File: src/rtl/fft_peak_detect.sv
// rtl/fft_peak_detect.sv - strongest-bin and threshold detector on the FFT output stream
// Frames of N=2**N_2 bins are squared, searched for the maximum, and reported two edges after the last bin.
module fft_peak_detect #(
  parameter int WIDTH   = 16,
  parameter int N_2     = 5,
  parameter int SKIP_DC = 1
) (
  input  logic                 clk,
  input  logic                 reset,
  input  logic                 in_valid,
  input  logic [2*WIDTH-1:0]   in_data,
  input  logic [2*WIDTH-1:0]   threshold,
  output logic                 peak_valid,
  output logic [N_2-1:0]       peak_idx,
  output logic [2*WIDTH-1:0]   peak_mag,
  output logic                 above,
  output logic                 frame_err,
  output logic                 busy
);

  localparam logic [1:0] IDLE  = 2'd0;
  localparam logic [1:0] ACCUM = 2'd1;
  localparam logic [1:0] HOLD  = 2'd2;

  localparam logic [N_2-1:0] LAST_IDX  = {N_2{1'b1}};
  localparam logic [N_2-1:0] FIRST_IDX = (SKIP_DC != 0) ? N_2'(1) : '0;

  logic [1:0]           state_q, state_d;
  logic [N_2-1:0]       cnt_q, cnt_d;
  logic                 accept, abort;
  logic [N_2-1:0]       acc_idx;

  logic                 cap_valid_q;
  logic [2*WIDTH-1:0]   cap_data_q;
  logic [N_2-1:0]       cap_idx_q;

  logic                 s1_valid_q, s1_first_q, s1_last_q;
  logic [2*WIDTH-1:0]   s1_mag_q;
  logic [N_2-1:0]       s1_idx_q;

  logic [2*WIDTH-1:0]   max_mag_q;
  logic [N_2-1:0]       max_idx_q;

  logic                 peak_valid_q, above_q, frame_err_q;
  logic [N_2-1:0]       peak_idx_q;
  logic [2*WIDTH-1:0]   peak_mag_q;

  always_comb begin
    state_d = state_q;
    cnt_d   = cnt_q;
    accept  = 1'b0;
    abort   = 1'b0;
    acc_idx = cnt_q;
    case (state_q)
      IDLE: begin
        if (in_valid) begin
          accept  = 1'b1;
          acc_idx = '0;
          cnt_d   = N_2'(1);
          state_d = ACCUM;
        end
      end
      ACCUM: begin
        if (in_valid) begin
          accept = 1'b1;
          cnt_d  = cnt_q + 1'b1;
          if (cnt_q == LAST_IDX) begin
            cnt_d   = '0;
            state_d = HOLD;
          end
        end else begin
          abort   = 1'b1;
          cnt_d   = '0;
          state_d = IDLE;
        end
      end
      HOLD: begin
        if (!in_valid) state_d = IDLE;
      end
      default: state_d = IDLE;
    endcase
  end

  // Sign-extend before squaring so the full-scale product (-2^(W-1))^2 stays exact.
  logic signed [2*WIDTH-1:0] re_ext, im_ext, re_sq, im_sq;
  logic [2*WIDTH-1:0]        mag_comb;

  assign re_ext   = {{WIDTH{cap_data_q[2*WIDTH-1]}}, cap_data_q[2*WIDTH-1:WIDTH]};
  assign im_ext   = {{WIDTH{cap_data_q[WIDTH-1]}}, cap_data_q[WIDTH-1:0]};
  assign re_sq    = re_ext * re_ext;
  assign im_sq    = im_ext * im_ext;
  assign mag_comb = $unsigned(re_sq) + $unsigned(im_sq);

  logic                 take_new;
  logic [2*WIDTH-1:0]   new_mag;
  logic [N_2-1:0]       new_idx;

  // Strictly greater replaces, so on a tie the earlier (lower) bin survives.
  assign take_new = s1_first_q || (s1_mag_q > max_mag_q);
  assign new_mag  = take_new ? s1_mag_q : max_mag_q;
  assign new_idx  = take_new ? s1_idx_q : max_idx_q;

  always_ff @(posedge clk) begin
    if (!reset) begin
      state_q      <= IDLE;
      cnt_q        <= '0;
      cap_valid_q  <= 1'b0;
      cap_data_q   <= '0;
      cap_idx_q    <= '0;
      s1_valid_q   <= 1'b0;
      s1_first_q   <= 1'b0;
      s1_last_q    <= 1'b0;
      s1_mag_q     <= '0;
      s1_idx_q     <= '0;
      max_mag_q    <= '0;
      max_idx_q    <= '0;
      peak_valid_q <= 1'b0;
      peak_idx_q   <= '0;
      peak_mag_q   <= '0;
      above_q      <= 1'b0;
      frame_err_q  <= 1'b0;
    end else begin
      state_q      <= state_d;
      cnt_q        <= cnt_d;
      cap_valid_q  <= accept && ((SKIP_DC == 0) || (acc_idx != '0));
      cap_data_q   <= in_data;
      cap_idx_q    <= acc_idx;
      s1_valid_q   <= cap_valid_q && !abort;
      s1_mag_q     <= mag_comb;
      s1_idx_q     <= cap_idx_q;
      s1_first_q   <= (cap_idx_q == FIRST_IDX);
      s1_last_q    <= (cap_idx_q == LAST_IDX);
      peak_valid_q <= 1'b0;
      frame_err_q  <= abort;
      if (abort) begin
        max_mag_q <= '0;
        max_idx_q <= '0;
      end else if (s1_valid_q) begin
        max_mag_q <= new_mag;
        max_idx_q <= new_idx;
        if (s1_last_q) begin
          peak_valid_q <= 1'b1;
          peak_idx_q   <= new_idx;
          peak_mag_q   <= new_mag;
          above_q      <= (new_mag >= threshold);
        end
      end
    end
  end

  assign peak_valid = peak_valid_q;
  assign peak_idx   = peak_idx_q;
  assign peak_mag   = peak_mag_q;
  assign above      = above_q;
  assign frame_err  = frame_err_q;
  assign busy       = (state_q == ACCUM);

endmodule
File: config.mk
export PLATFORM = ihp-sg13g2
export DESIGN_NAME = fft_peak_detect
export DESIGN_NICKNAME = d
export VERILOG_FILES = /design/src/rtl/fft_peak_detect.sv
export SDC_FILE = /design/constraint.sdc
export NUM_CORES = 2
export LEC_CHECK = 0
export BUFFER_PORTS_ARGS = -buffer_cell sg13g2_buf_2
export CAP_MARGIN = 5
export CORE_MARGIN = 35
export CORE_UTILIZATION = 40
export DETAILED_ROUTE_END_ITERATION = 8
export PLACE_DENSITY = 0.56
export SLEW_MARGIN = 20
export SYNTH_ARGS = -nofsm -noshare
export SYNTH_HDL_FRONTEND = slang
export SYNTH_SLANG_ARGS = --single-unit
File: constraint.sdc
create_clock -name clk -period 9.4 [get_ports clk]
set_clock_uncertainty 0.05 [all_clocks]
set_input_delay 1.88 -clock clk [delete_from_list [all_inputs] [get_ports clk]]
set_output_delay 1.88 -clock clk [all_outputs]
set_load 0.02 [all_outputs]
==> results.md <==
- FF+latch area: ~0.0079 mm2
- Share of cells above drive strength 1: 0.03388
- Post-route ant nets: 0
- Critical path fanouts, max: 8
- Synth top cells by count: xnor2_1 (776), nand2_1 (628), o21ai_1 (603), nor2_1 (591), a21oi_1 (419)
- Io pins: about 110
- Max incr delay on CP: 370 ps
- CORE AREA: about 0.17 mm2
- Fmax: approximately 170 MHz
- H-tree lvl count: 5
- RSZ-0062 raised after global routing: false
- Setup TNS: 0 ps
- Warnings from Yosys: 1
- Core Rows: 107
- 1st-pass router iterations: 5
- Gr ovfl total: 0
- First-pass GRT wire length: 250.7 mm
- Metal4 routed WL: just over 7 mm
- Max Cap Viol: 0
- Num CTS Buffers: 49
- I/O Buffers: 107
- Commonest register cell after synthesis: dfrbpq_1
- Synth Instances: 5,920
- Antenna diodes: 0
- Critical path class: flop to flop
- Synth Cell Area: 0.06715 mm2
- CTS tree: built
- Switching Share: 0.4159
- DP HPWL: 139.3 mm
- DRC Markers: 0
- Post-synth top area share: 0.1678
- Largest net degree at the start of global routing: 17
- Pre-CTS worst setup slack: 3411 ps
- Arr. time, crit path: roughly 6000 ps
- Fin crit share: 0.6395
- Via-to-Cell Ratio: 6.488
- Sequential Power Share: 0.202
- Clk sinks: 162
- Hold Path Class: flop to flop
- Final Critical Period: ~6000 ps
- Setup bufs post-CTS: 0
- Final setup viols: 0
- Fillers: about 11,000
- Placed instance area: 0.06474 mm2
- WL Metal2: between 70 and 80 mm
- CP Data Required Time: 9560 ps
- Die area: roughly 0.23 mm2
- Via count: 38,310
- Crit-path most repeated cell: xnor2_1
- Vias in the first global route: 36,920
- Die Ht: approximately 480 um
- Max-slew violations: 0
- Net Sw Power: 0.002197 W
- Internal power: 0.003080 W
- Root Driver: buf_16
- Worst skew pair latency: 340 ps
- Deepest clock path buffer count: 3
- Synthesized flop and latch total: 162
- Area of the multi-input gates: 0.05098 mm2
- Outcome: complete, but fails checks
- Syn Area/Cell: 11.34 um2
- Combinational Power Share: 0.591
- Largest vdd supply drop: 14.02 mV
- Slowest CP cell: a221oi_1
- Routability congestion estimate: 0.5195
- Synth area leaders: xnor2_1 (17%), dfrbpq_1 (12%), o21ai_1 (8.1%), nand2_1 (6.8%), nor2_1 (6.4%)
- Clock share of power: 0.207
- Initial antenna violation count: 1
- Die width: 479.7 um
- # resized after CTS: 0
- CP Launch Type: flop
- Routed len/inst: 28.27 um
- Starting density of the core: 0.4055
- Setup WS post-layout: 3389 ps
- Total global-route track usage: 0.09090
- Final Power: 0.005283 W
- Headroom to the max-slew limit: 0.7056
- Metal3 wire len: 83.99 mm
- Cell with the most instances after synthesis: xnor2_1
- Slew @ Worst Pin: 738.2 ps
- Leakage: 6383 nW
- Post-synthesis cell type count: 43
- # hold bufs at CTS: 0
- Synth area leader: xnor2_1
- CP Capture Type: flop
- Design area: approximately 0.067 mm2
- Fin nets: 5,971
- Share of the yosys chip area belonging to registers: 0.1182
- Initial detailed-routing violation count: 2,367
- Routed Wire Length: 166.9 mm
- Cell Pwr Density: 78.89 mW/mm2
- # Taps: 0
- Area growth, synth to finish: -0.2702%
- Final hold violations: 0
- Violated checks: max-fanout violations
- Max-fanout violation count: 1
- Clock transition at path regs: 20 ps
==> metal layers <==
metal / up-vias / GRT usage / part of all wire
Metal3: 1075 / 0.1686 / 0.50
Metal2: 17660 / 0.1949 / 0.45
Metal5: - / 0 / 0.00086
Metal4: 17 / 0.001863 / 0.043
Metal1: 19550 / - / -
==> worst paths after layout <==
check / from / endpoint / slack [ps] / depth (start not counted)
max: cap_data_q[20]$_SDFF_PN0_ / s1_mag_q[30]$_SDFF_PN0_ / 3390 / 29
min: cap_valid_q$_SDFF_PN0_ / s1_valid_q$_SDFF_PN0_ / 220 / 2
max reg2reg: cap_data_q[20]$_SDFF_PN0_ / s1_mag_q[30]$_SDFF_PN0_ / 3390 / 29
min reg2reg: cap_valid_q$_SDFF_PN0_ / s1_valid_q$_SDFF_PN0_ / 220 / 2
==> metrics by stage <==
stage | instances | hold slack, ps | util
floorplan | 6081 | 190.7 | -
global placement | 5853 | 194.8 | 0.3909
detailed placement | 5853 | 199.1 | 0.3909
CTS | 5904 | 81.43 | 0.4044
global route | 5904 | 243.7 | 0.4044
finish | 5904 | 215.3 | 0.4044
==> layout by cell type, fill, tap and decap left out, types with 43 or more instances in the layout <==
| cell type | instances |
|---|---|
| nand4_1 | 88 |
| o21ai_1 | 603 |
| xor2_1 | 278 |
| a21oi_1 | 419 |
| a21o_1 | 130 |
| a221oi_1 | 97 |
| nand2b_1 | 126 |
| buf_1 | 376 |
| nor2_1 | 591 |
| or2_1 | 73 |
| mux2_1 | 108 |
| nand3_1 | 157 |
| nor2b_1 | 112 |
| and3_1 | 43 |
| tiehi | 162 |
| xnor2_1 | 776 |
| buf_2 | 107 |
| inv_1 | 165 |
| a22oi_1 | 155 |
| buf_16 | 49 |
| nor3_1 | 139 |
| nand2_1 | 628 |
| dfrbpq_1 | 162 |
| and2_1 | 180 |
==> cell families after synthesis <==
family | after synthesis | share of synthesized area
DFF | 162 | 0.1182
muxes | 109 | 0.02948
buffers and inverters | 882 | 0.1226
and+or+nand+nor | 2299 | 0.2911
xor gates and xnor gates | 1054 | 0.2279
AOI/OAI and AO/OA | 1413 | 0.2106
other | 1 | 0.0001081
==> power groups by stage <==
| stage | clock (W) | combinational (W) | sequential, W |
|---|---|---|---|
| after floorplan | 0 | 0.00264 | 0.00106 |
| after global placement | 0 | 0.00307 | 0.00107 |
| after detailed placement | 0 | 0.00310 | 0.00107 |
| after CTS | 0.00111 | 0.00311 | 0.00107 |
| after global routing | 0.00115 | 0.00346 | 0.00107 |
| final | 0.00109 | 0.00312 | 0.00107 |
==> critical path: cells and delay by family, from the launching register on <==
kind                   cells  cell delay, ps
buffers and inverters      4             790
AO/OA/AOI/OAI             11            2110
flip-flops                 1             270
AND/OR/NAND/NOR            5             810
XOR/XNOR                   9            1870
==> layout make-up <==
class                      instances  area share
timing repair buffer             483     0.05524
clock inverter                     2   0.0001626
tie                              162     0.01756
clock buffer                      49     0.03319
sequential                       162      0.1185
multi-input combinational       4875      0.7612
inverter                         171     0.01417
==> state kept, by name, summed over array words and instances (netlist names), 2 cells and up <==
name / count
cap_data_q: 32
max_mag_q: 32
peak_mag: 32
s1_mag_q: 32
cap_idx_q: 5
cnt_q: 5
max_idx_q: 5
peak_idx: 5
s1_idx_q: 5
state_q: 2
(Power assumes the default switching activity.)
